### src/rtl/fix_query_pkg.sv
// Shared types and default widths for the FIX query arbiter and the parser top.
package fix_query_pkg;

  localparam int TAG_WIDTH   = 32;
  localparam int VALUE_WIDTH = 256;
  localparam int NUM_MESSAGE = 10;

  typedef enum logic [1:0] {
    ST_IDLE,
    ST_ISSUE,
    ST_WAIT,
    ST_RESP
  } query_state_t;

endpackage

### src/rtl/fix_query_arbiter_if.sv
// Client-side and search-path bundle of the query arbiter.
// The arbiter uses the slave modport; the clients/search-path model use master.
interface fix_query_arbiter_if #(
  parameter int NUM_REQ     = 4,
  parameter int TAG_WIDTH   = fix_query_pkg::TAG_WIDTH,
  parameter int VALUE_WIDTH = fix_query_pkg::VALUE_WIDTH,
  parameter int NUM_MESSAGE = fix_query_pkg::NUM_MESSAGE
);

  // Client side
  logic [NUM_REQ-1:0]             req_i;
  logic [NUM_REQ*TAG_WIDTH-1:0]   req_tag_i;
  logic [NUM_REQ*NUM_MESSAGE-1:0] req_msg_i;
  logic [NUM_REQ-1:0]             ack_o;
  logic [VALUE_WIDTH-1:0]         resp_value_o;
  logic                           resp_hit_o;

  // Search-path side
  logic [TAG_WIDTH-1:0]           find_tag_o;
  logic [NUM_MESSAGE-1:0]         message_num_o;
  logic                           read_message_o;
  logic [VALUE_WIDTH-1:0]         value_i;
  logic                           value_valid_i;

  // Status
  logic                           busy_o;

  modport slave (
    input  req_i, req_tag_i, req_msg_i, value_i, value_valid_i,
    output ack_o, resp_value_o, resp_hit_o, find_tag_o, message_num_o,
           read_message_o, busy_o
  );

  modport master (
    output req_i, req_tag_i, req_msg_i, value_i, value_valid_i,
    input  ack_o, resp_value_o, resp_hit_o, find_tag_o, message_num_o,
           read_message_o, busy_o
  );

endinterface

### src/rtl/rr_arbiter.sv
// Combinational rotating-priority select: grants the first asserted request
// at or after ptr_i, wrapping modulo N. The pointer register lives in the parent.
module rr_arbiter #(
  parameter int N = 4
) (
  input  logic [N-1:0]         req_i,
  input  logic [$clog2(N)-1:0] ptr_i,
  output logic [N-1:0]         gnt_o,
  output logic [$clog2(N)-1:0] idx_o
);

  localparam int IW = $clog2(N);

  // Scan N candidates starting at the pointer; the first hit wins.
  always_comb begin
    logic          found;
    logic [IW:0]   cand;
    // NOTE: every output gets a default before the loop, so no path leaves a value unassigned and no latch is inferred.
    gnt_o = '0;
    idx_o = '0;
    found = 1'b0;
    for (int off = 0; off < N; off++) begin
      cand = {1'b0, ptr_i} + (IW+1)'(off);
      if (cand >= (IW+1)'(N)) cand = cand - (IW+1)'(N);
      if (!found && req_i[cand[IW-1:0]]) begin
        found                 = 1'b1;
        gnt_o[cand[IW-1:0]]   = 1'b1;
        idx_o                 = cand[IW-1:0];
      end
    end
  end

endmodule

### src/rtl/fix_query_arbiter.sv
// Shares the tag-search / value-RAM read path among NUM_REQ query clients.
// Round-robin grant, one launch pulse per transaction, bounded wait for the
// value strobe, and a one-cycle ack with value and hit flag to the winner.
module fix_query_arbiter
  import fix_query_pkg::*;
#(
  parameter int NUM_REQ     = 4,
  parameter int TAG_WIDTH   = fix_query_pkg::TAG_WIDTH,
  parameter int VALUE_WIDTH = fix_query_pkg::VALUE_WIDTH,
  parameter int NUM_MESSAGE = fix_query_pkg::NUM_MESSAGE,
  parameter int TIMEOUT     = 15
) (
  input logic                clk,
  input logic                rst,
  fix_query_arbiter_if.slave bus
);

  localparam int IW = $clog2(NUM_REQ);
  localparam int CW = $clog2(TIMEOUT + 1);

  query_state_t           state_q;
  logic [IW-1:0]          rr_ptr_q;
  logic [IW-1:0]          gnt_idx_q;
  logic [NUM_REQ-1:0]     gnt_q;
  logic [CW-1:0]          wait_cnt_q;
  logic [TAG_WIDTH-1:0]   find_tag_q;
  logic [NUM_MESSAGE-1:0] message_num_q;
  logic                   read_message_q;
  logic [NUM_REQ-1:0]     ack_q;
  logic [VALUE_WIDTH-1:0] resp_value_q;
  logic                   resp_hit_q;

  logic [NUM_REQ-1:0]     arb_gnt;
  logic [IW-1:0]          arb_idx;
  logic [TAG_WIDTH-1:0]   find_tag_d;
  logic [NUM_MESSAGE-1:0] message_num_d;
  logic [IW-1:0]          rr_ptr_d;

  rr_arbiter #(.N(NUM_REQ)) u_rr_arbiter (
    .req_i (bus.req_i),
    .ptr_i (rr_ptr_q),
    .gnt_o (arb_gnt),
    .idx_o (arb_idx)
  );

  // Request fields of the client the arbiter would grant, and the pointer past the current grant.
  always_comb begin
    find_tag_d    = bus.req_tag_i[arb_idx*TAG_WIDTH +: TAG_WIDTH];
    message_num_d = bus.req_msg_i[arb_idx*NUM_MESSAGE +: NUM_MESSAGE];
    rr_ptr_d      = (gnt_idx_q == IW'(NUM_REQ - 1)) ? '0 : gnt_idx_q + IW'(1);
  end

  // Transaction FSM with registered launch, ack and response outputs.
  always_ff @(posedge clk or posedge rst) begin
    if (rst) begin
      state_q        <= ST_IDLE;
      rr_ptr_q       <= '0;
      gnt_idx_q      <= '0;
      gnt_q          <= '0;
      wait_cnt_q     <= '0;
      find_tag_q     <= '0;
      message_num_q  <= '0;
      read_message_q <= 1'b0;
      ack_q          <= '0;
      // NOTE: the wide value register is reset on purpose: the response bus must read 0 after reset.
      resp_value_q   <= '0;
      resp_hit_q     <= 1'b0;
    end else begin
      // NOTE: non-blocking throughout, so every branch sees the pre-edge register values.
      read_message_q <= 1'b0;
      ack_q          <= '0;
      case (state_q)
        ST_IDLE: begin
          if (|bus.req_i) begin
            gnt_idx_q      <= arb_idx;
            gnt_q          <= arb_gnt;
            find_tag_q     <= find_tag_d;
            message_num_q  <= message_num_d;
            read_message_q <= 1'b1;
            state_q        <= ST_ISSUE;
          end
        end
        ST_ISSUE: begin
          wait_cnt_q <= '0;
          state_q    <= ST_WAIT;
        end
        ST_WAIT: begin
          // A strobe in the timeout cycle still counts as a hit.
          if (bus.value_valid_i) begin
            resp_value_q <= bus.value_i;
            resp_hit_q   <= 1'b1;
            ack_q        <= gnt_q;
            state_q      <= ST_RESP;
          end else if (wait_cnt_q == CW'(TIMEOUT - 1)) begin
            resp_value_q <= '0;
            resp_hit_q   <= 1'b0;
            ack_q        <= gnt_q;
            state_q      <= ST_RESP;
          end else begin
            wait_cnt_q <= wait_cnt_q + CW'(1);
          end
        end
        ST_RESP: begin
          rr_ptr_q <= rr_ptr_d;
          state_q  <= ST_IDLE;
        end
        default: state_q <= ST_IDLE;
      endcase
    end
  end

  assign bus.find_tag_o     = find_tag_q;
  assign bus.message_num_o  = message_num_q;
  assign bus.read_message_o = read_message_q;
  assign bus.ack_o          = ack_q;
  assign bus.resp_value_o   = resp_value_q;
  assign bus.resp_hit_o     = resp_hit_q;
  assign bus.busy_o         = (state_q != ST_IDLE);

endmodule

### src/flat_wrapper.sv
// flat-port wrapper written by rule: the top's interface ports become plain ports
module fix_query_arbiter_flat import fix_query_pkg::*;
#(
  parameter int NUM_REQ     = 4,
  parameter int TAG_WIDTH   = fix_query_pkg::TAG_WIDTH,
  parameter int VALUE_WIDTH = fix_query_pkg::VALUE_WIDTH,
  parameter int NUM_MESSAGE = fix_query_pkg::NUM_MESSAGE,
  parameter int TIMEOUT     = 15
)
  (clk, rst, bus_req_i, bus_req_tag_i, bus_req_msg_i, bus_value_i, bus_value_valid_i, bus_ack_o, bus_resp_value_o, bus_resp_hit_o, bus_find_tag_o, bus_message_num_o, bus_read_message_o, bus_busy_o);
  fix_query_arbiter_if #(.NUM_REQ(NUM_REQ), .TAG_WIDTH(TAG_WIDTH), .VALUE_WIDTH(VALUE_WIDTH), .NUM_MESSAGE(NUM_MESSAGE)) bus_i ();
  input logic clk;
  input logic rst;
  input wire logic [$bits(bus_i.req_i)-1:0] bus_req_i;
  input wire logic [$bits(bus_i.req_tag_i)-1:0] bus_req_tag_i;
  input wire logic [$bits(bus_i.req_msg_i)-1:0] bus_req_msg_i;
  input wire logic [$bits(bus_i.value_i)-1:0] bus_value_i;
  input wire logic [$bits(bus_i.value_valid_i)-1:0] bus_value_valid_i;
  output wire logic [$bits(bus_i.ack_o)-1:0] bus_ack_o;
  output wire logic [$bits(bus_i.resp_value_o)-1:0] bus_resp_value_o;
  output wire logic [$bits(bus_i.resp_hit_o)-1:0] bus_resp_hit_o;
  output wire logic [$bits(bus_i.find_tag_o)-1:0] bus_find_tag_o;
  output wire logic [$bits(bus_i.message_num_o)-1:0] bus_message_num_o;
  output wire logic [$bits(bus_i.read_message_o)-1:0] bus_read_message_o;
  output wire logic [$bits(bus_i.busy_o)-1:0] bus_busy_o;
  assign bus_i.req_i = bus_req_i;
  assign bus_i.req_tag_i = bus_req_tag_i;
  assign bus_i.req_msg_i = bus_req_msg_i;
  assign bus_i.value_i = bus_value_i;
  assign bus_i.value_valid_i = bus_value_valid_i;
  assign bus_ack_o = bus_i.ack_o;
  assign bus_resp_value_o = bus_i.resp_value_o;
  assign bus_resp_hit_o = bus_i.resp_hit_o;
  assign bus_find_tag_o = bus_i.find_tag_o;
  assign bus_message_num_o = bus_i.message_num_o;
  assign bus_read_message_o = bus_i.read_message_o;
  assign bus_busy_o = bus_i.busy_o;
  fix_query_arbiter #(.NUM_REQ(NUM_REQ), .TAG_WIDTH(TAG_WIDTH), .VALUE_WIDTH(VALUE_WIDTH), .NUM_MESSAGE(NUM_MESSAGE), .TIMEOUT(TIMEOUT)) u_core (.clk(clk), .rst(rst), .bus(bus_i));
endmodule
### config.mk
export PLATFORM = asap7
export DESIGN_NAME = fix_query_arbiter_flat
export DESIGN_NICKNAME = d
export VERILOG_FILES = /design/src/rtl/fix_query_pkg.sv /design/src/rtl/fix_query_arbiter_if.sv /design/src/rtl/rr_arbiter.sv /design/src/rtl/fix_query_arbiter.sv /design/src/flat_wrapper.sv
export SDC_FILE = /design/constraint.sdc
export NUM_CORES = 1
export LEC_CHECK = 0
export ABC_AREA = 1
export BUFFER_PORTS_ARGS = -buffer_cell BUFx2_ASAP7_75t_R
export CORE_ASPECT_RATIO = 2
export CORE_MARGIN = 1
export CORE_UTILIZATION = 30
export CORNER = WC
export CTS_CLUSTER_SIZE = 25
export DETAILED_ROUTE_END_ITERATION = 8
export HOLD_SLACK_MARGIN = 3.0
export REMOVE_ABC_BUFFERS = 1
export SLEW_MARGIN = 20
export SYNTH_ARGS = -nofsm -noshare
export SYNTH_HDL_FRONTEND = slang
export SYNTH_SLANG_ARGS = --single-unit
### constraint.sdc
# times in ps, capacitances in fF
create_clock -name clk -period 1960 [get_ports clk]
set_input_delay 294 -clock clk [delete_from_list [all_inputs] [get_ports clk]]
set_output_delay 294 -clock clk [all_outputs]
set_load 2 [all_outputs]
==> results.py, run 1 <==
metrics = {
    "critical_path": {
        "crit_chain": "BUFx2 > INVx5 > NAND2x1 > NAND2x2 > AND2x2 > OAI21x1 > NOR2x1 > NAND2x2 > BUFx5 > AND2x4 > NAND2x1 > AOI21x1 > AOI21x1",
        "critical_path_class": "flop to flop",
        "cp_max_fo": 62,
        "endpoint": "u_core.bus.find_tag_o[23]$_DFFE_PP0P_",
        "crit_arrival_ps": 978,
        "start_kind": "flop",
        "slowest_stage": "BUFx5",
        "worstSetupEndpointType": "flop",
        "rr_endpoint": "u_core.bus.find_tag_o[23]$_DFFE_PP0P_",
        "max_stage_delay_ps": 121,
        "timing.rr.start": "u_core.rr_ptr_q[0]$_DFFE_PP0P_",
        "required_ps": 2078,
        "reg2reg_slack_ps": 1100,
        "startpoint": "u_core.rr_ptr_q[0]$_DFFE_PP0P_",
        "r2r_cells": 13,
    },
    "floorplanning": {
        "io_pins": 736,
        "rows": 145,
        "dieArea_sq_um": 899,
        "core_area_sq_um": 770,
        "chipHeight_um": 41.4,
        "start_util": 0.303,
        "die_x_um": 21.7,
    },
    "synth": {
        "synth_compound_area_frac": 0.254,
        "synth_top_area_share": 0.517,
        "synth_most_common_cell": "INVx1",
        "synth_seq_area_share": 0.517,
        "ys.flop_type": "DFFASRHQNx1",
        "avgSynthCellArea_sq_um": 0.152,
        "synth-adder-area-share": 0,
        "synth_xor_area_frac": 0.00350,
        "async_flop_share": 1.00,
        "ys_ff_latch": 318,
        "netlist_area_sq_um": 233,
        "yosysWarningCount": 1,
        "synth-simple-area-share": 0.115,
        "syn_inst": 1531,
        "synth.largest_area_cell": "DFFASRHQNx1",
        "synth_area_leaders": "DFFASRHQNx1, AO22x1, INVx1",
        "netlist_top_cells_count": "INVx1, DFFASRHQNx1, AO22x1",
        "synth_cell_types": 37,
        "synth_comb_area_leader": "compound AO/OA/AOI/OAI gates",
    },
    "timing": {
        "timing.fmax_ghz": 1.16,
        "whs_ps": 85.1,
        "fin_crit_ps": 860,
        "worst_pin_slew_ps": 266,
        "finClkSkew_ps": 10.9,
        "hold_viol": 0,
        "fin_ws_ps": 1100,
        "slew_headroom": 0.170,
        "tns_ps": 0,
        "fin_crit_sh": 0.439,
        "maxSlewViolCount": 0,
        "rsz0062_at_grt": "no",
        "finalSetupViolCount": 0,
    },
    "clock_tree": {
        "clock_latency_ps": 128,
        "cts_buffer_depth": 3,
        "cts.repair.resized": 0,
        "htreeDepth": 1,
        "postCtsSetupBuffers": 0,
        "ctsHoldBuffers": 0,
        "root_buffer": "BUFx8",
        "clk_pin_slew_worst_paths_ps": 26,
        "cts_tree": "built",
        "clock-sinks": 318,
        "numCtsBuffers": 18,
    },
    "power": {
        "p_per_area_nw_per_um2": 2930,
        "ir_drop_mv": 0.935,
        "p_sw_mw": 0.386,
        "seqPwrFrac": 0.309,
        "p_clk_frac": 0.120,
        "switching_share": 0.423,
        "p_leak_nw": 2630,
        "internal-power_mw": 0.524,
        "total_power_mw": 0.912,
        "comb_power_share": 0.571,
    },
    "placed_design": {
        "dp.cells": 2789,
        "post-dp-hpwl_um": 5410,
        "finalWeightedCongestion": 0.583,
        "post-place-ws_ps": 915,
        "io_buffers": 735,
    },
    "grt": {
        "grt_pass1_vias": 17329,
        "grt_pass1_wl_um": 10400,
        "overflow": 0,
        "grt_max_degree": 134,
        "track_usage": 0.0908,
    },
    "finish": {
        "multi_input_area_sq_um": 86.8,
        "nFillCells": 3711,
        "final_cell_count_no_fill": 2831,
        "drive_gt1_frac": 0.342,
        "antenna_cells": 0,
        "area_delta_synth_final_pct": 33.8,
        "ff_latch_area_sq_um": 121,
        "nNetsFinal": 2960,
    },
    "route": {
        "vias": 18371,
        "drt_iter0_markers": 321,
        "drt_first_pass_iters": 4,
        "wl_per_cell_um": 2.47,
        "vias_per_cell": 6.49,
        "wl_um": 6980,
        "drc_errors": 0,
        "ant_nets": 0,
    },
    "flow_run": {
        "cap_violations": 0,
    },
    "outcome": {
        "status": "finished clean",
    },
    "worst_hold_path": {
        "hold_class": "flop to flop",
    },
}
through the flow:
step                utilization  cell area (sq um)
finish                    0.405                312
global route              0.405                312
global placement          0.392                301
detailed placement        0.392                301
CTS                       0.402                309
floorplan                     -                237
worst max-delay path: cells and delay by family, from the launching register on:
| kind | cells | cell delay, ps |
|---|---|---|
| buf+inv | 3 | 268 |
| compound gates | 3 | 76 |
| simple gates | 7 | 352 |
| flops | 1 | 81 |
registers in the layout, summed over array words and instances, names as in the netlist:
register and count:
u_core.bus.message_num_o 10, u_core.wait_cnt_q 4, u_core.bus.read_message_o 1, u_core.gnt_idx_q 2, u_core.state_q 2, u_core.bus.ack_o 4, u_core.bus.find_tag_o 32, u_core.gnt_q 4
u_core.bus.resp_value_o 256, u_core.rr_ptr_q 2, u_core.bus.resp_hit_o 1
cell type report:
class                   instances  area share
clock buffers                  25      0.0207
inverters                     359      0.0510
repair buffers                768       0.188
multi-input cells             746       0.278
tie cells                     318      0.0446
flip-flops and latches        318       0.387
clock inverters                 7     0.00370
well taps                     290      0.0271
power groups by stage:
stage          combinational (mW)  sequential, mW  clock (mW)
2_1_floorplan               0.397           0.287           0
3_3_place_gp                0.508           0.285           0
4_1_cts                     0.516           0.283       0.112
6_report                    0.521           0.282       0.109
5_1_grt                     0.549           0.286       0.116
3_5_place_dp                0.513           0.286           0
routing by layer:
metal	vias to the layer above	routed length [um]	global-route usage	share of wire
M7	-	0	0	0
M6	0	0	0	0
M5	2	237	0.0211	0.034
M3	1494	3120	0.171	0.45
M2	10005	2440	0.193	0.35
M1	6635	-	-	-
M4	235	1190	0.0640	0.17
worst min path at each step:
| stage | slack [ps] | from | to | cells past startpoint |
|---|---|---|---|---|
| floorplan | 83 | u_core.gnt_q[0]$_DFFE_PP0P_ | u_core.bus.ack_o[0]$_DFF_PP0_ | 1 |
| global placement | 86 | u_core.gnt_q[2]$_DFFE_PP0P_ | u_core.gnt_q[2]$_DFFE_PP0P_ | 1 |
| detailed placement | 87 | u_core.gnt_q[2]$_DFFE_PP0P_ | u_core.gnt_q[2]$_DFFE_PP0P_ | 1 |
| CTS | 87 | u_core.gnt_q[2]$_DFFE_PP0P_ | u_core.gnt_q[2]$_DFFE_PP0P_ | 1 |
| global route | 90 | u_core.gnt_q[3]$_DFFE_PP0P_ | u_core.bus.ack_o[3]$_DFF_PP0_ | 1 |
| finish | 85 | u_core.gnt_q[3]$_DFFE_PP0P_ | u_core.bus.ack_o[3]$_DFF_PP0_ | 1 |
cells by family (layout without fill, tap and decap cells):
| logic type | count (synthesis) | count (layout) |
|---|---|---|
| buffers and inverters | 466 | 1159 |
| xor gates and xnor gates | 5 | 5 |
| AOI/OAI and AO/OA | 471 | 471 |
| and+or+nand+nor | 270 | 270 |
| DFF | 318 | 318 |
| other | 1 | 318 |
cells in the final DEF, fill, tap and decap left out, types with 26 or more instances in the layout:
cell / count
AO21x1: 29
AO22x1: 256
AOI21x1: 126
BUFx2: 748
DFFASRHQNx1: 318
INVx1: 352
NAND2x1: 43
NOR2x1: 112
OAI21x1: 26
TIEHIx1: 318
(Power assumes the default switching activity.)
==> run 2: changes to the inputs <==
Settings changed: ABC_AREA 1 to 0.
Clock period 1960 ps to 709 ps, I/O delays scaled along.
==> results.py, run 2 <==
metrics = {
    "outcome": {
        "status": "finished clean",
    },
    "synth": {
        "async_flop_share": 1.00,
        "synth.largest_area_cell": "DFFASRHQNx1",
        "ys_ff_latch": 318,
        "avgSynthCellArea_sq_um": 0.144,
        "synth_area_leaders": "DFFASRHQNx1, AO32x1, BUFx2",
        "netlist_area_sq_um": 230,
        "syn_inst": 1601,
        "synth_seq_area_share": 0.524,
        "netlist_top_cells_count": "BUFx2, INVx1, DFFASRHQNx1",
        "synth_cell_types": 30,
        "synth_top_area_share": 0.524,
        "synth_most_common_cell": "BUFx2",
        "yosysWarningCount": 1,
        "ys.flop_type": "DFFASRHQNx1",
    },
    "flow_run": {
        "cap_violations": 0,
    },
    "placed_design": {
        "finalWeightedCongestion": 0.580,
        "io_buffers": 735,
        "post-dp-hpwl_um": 5170,
        "dp.cells": 2569,
    },
    "floorplanning": {
        "io_pins": 736,
        "die_x_um": 21.6,
        "core_area_sq_um": 760,
        "dieArea_sq_um": 888,
        "start_util": 0.302,
        "chipHeight_um": 41.1,
        "rows": 144,
    },
    "finish": {
        "nFillCells": 3564,
        "final_common_cell": "BUFx2",
        "nNetsFinal": 2849,
        "layout_common_cells": "BUFx2, INVx1, DFFASRHQNx1, TIEHIx1, AO32x1",
        "antenna_cells": 0,
        "area_delta_synth_final_pct": 29.1,
        "drive_gt1_frac": 0.438,
        "final_cell_count_no_fill": 2718,
        "largest_register_ffs": 256,
    },
    "route": {
        "wl_m3_um": 3070,
        "drc_errors": 0,
        "vias_per_cell": 6.87,
        "wl_per_cell_um": 2.49,
        "wl_m4_um": 1210,
        "drt-m2-wl_um": 2230,
        "routed.top_layer": "M7",
        "vias": 18670,
        "drt_first_pass_iters": 4,
        "drt_iter0_markers": 513,
        "ant_nets": 0,
        "wl_um": 6780,
    },
    "grt": {
        "track_usage": 0.0869,
        "overflow": 0,
        "grt_pass1_wl_um": 9920,
        "grt_max_degree": 108,
        "grt_pass1_vias": 16917,
    },
    "clock_tree": {
        "root_buffer": "BUFx8",
        "clk_pin_slew_worst_paths_ps": 25,
        "cts_buffer_depth": 3,
        "cts.repair.resized": 0,
        "htreeDepth": 1,
        "clock_latency_ps": 128,
        "ctsHoldBuffers": 80,
        "clock-sinks": 318,
        "numCtsBuffers": 18,
        "cts_tree": "built",
        "postCtsSetupBuffers": 0,
    },
    "critical_path": {
        "crit_chain": "INVx2 > AND2x2 > NAND2x1 > BUFx6f > AO32x1",
        "critical_path_class": "flop to flop",
        "slowest_stage": "DFFASRHQNx1",
        "start_kind": "flop",
        "required_ps": 798,
        "worstSetupEndpointType": "flop",
        "path_buf_inv": 2,
        "cp_max_fo": 107,
        "max_stage_delay_ps": 136,
        "crit_family": "flip-flops",
        "crit_arrival_ps": 681,
    },
    "power": {
        "p_per_area_nw_per_um2": 7240,
        "total_power_mw": 2.15,
        "ir_drop_mv": 2.10,
        "p_leak_nw": 2590,
    },
    "timing": {
        "maxSlewViolCount": 0,
        "hold_viol": 0,
        "timing.fmax_ghz": 1.69,
        "slew_headroom": 0.118,
        "fin_crit_sh": 0.834,
        "finClkSkew_ps": 12.5,
        "worst_pin_slew_ps": 282,
        "finalSetupViolCount": 0,
        "fin_crit_ps": 591,
        "rsz0062_at_grt": "no",
    },
    "worst_hold_path": {
        "hold_class": "input port to flop",
    },
}
run 2: cell count changes after synthesis, sizes merged, moves of 24 or more:
cell,change
AOI21,-86
AO21,+31
AOI211,-24
NOR2,-103
BUF,+293
AO32,+261
NAND2,-53
INV,-37
AO22,-256
OA211,+89
run 2: final timing paths:
| path | from | end | slack (ps) | depth (start not counted) |
|---|---|---|---|---|
| worst max register to register | u_core.state_q[1]$_DFFE_PP0P_ | u_core.bus.resp_value_o[91]$_DFFE_PP0P_ | 118 | 5 |
| worst max-delay path | u_core.state_q[1]$_DFFE_PP0P_ | u_core.bus.resp_value_o[91]$_DFFE_PP0P_ | 118 | 5 |
| max in group asynchronous | rst | u_core.bus.resp_value_o[100]$_DFFE_PP0P_ | 468 | 3 |
| worst min-delay path | bus_value_i[125] | u_core.bus.resp_value_o[125]$_DFFE_PP0P_ | 12 | 2 |
| min in group asynchronous | rst | u_core.bus.resp_value_o[176]$_DFFE_PP0P_ | 19 | 2 |
| worst min register to register | u_core.gnt_q[0]$_DFFE_PP0P_ | u_core.bus.ack_o[0]$_DFF_PP0_ | 92 | 2 |
run 2: where the power goes:
part / internal (mW) / switching, mW / total [mW]
clock network: 0.171 / 0.146 / 0.317
logic: 0.489 / 0.581 / 1.07
registers: 0.692 / 0.0680 / 0.761
run 2: logic make-up after synthesis:
| family | Yosys count | share of synthesized area |
|---|---|---|
| flip-flops | 318 | 0.524 |
| other | 1 | 0.000190 |
| AND/OR/NAND/NOR | 54 | 0.0210 |
| buffers and inverters | 722 | 0.191 |
| AO/OA/AOI/OAI | 504 | 0.262 |
| XOR/XNOR | 2 | 0.00140 |
run 2: layout make-up:
class / count / area, sq um / share of cell area
clock inverter: 4 / 0.919 / 0.00309
tie: 318 / 13.9 / 0.0469
multi-input combinational: 560 / 65.4 / 0.220
tap: 288 / 8.40 / 0.0283
inverter: 322 / 14.2 / 0.0477
clock buffer: 28 / 7.25 / 0.0244
sequential: 318 / 121 / 0.406
timing repair buffer: 880 / 66.2 / 0.223
run 2: routing by layer:
| layer | vias up | GRT usage |
|---|---|---|
| M2 | 10134 | 0.185 |
| M7 | - | 0.00124 |
| M1 | 6645 | - |
| M6 | 4 | 0 |
| M4 | 214 | 0.0549 |
| M5 | 6 | 0.0243 |
| M3 | 1667 | 0.165 |
run 2: metrics by stage:
stage	setup WS (ps)	setup TNS [ps]	hold WS (ps)	utilization	cell area (sq um)
after CTS	132	0	3.05	0.386	293
after global routing	103	0	1.76	0.391	297
after global placement	141	0	91.6	0.367	279
after detailed placement	141	0	92.7	0.367	279
after floorplan	-972	-568451	88.3	-	214
final	118	0	11.9	0.391	297
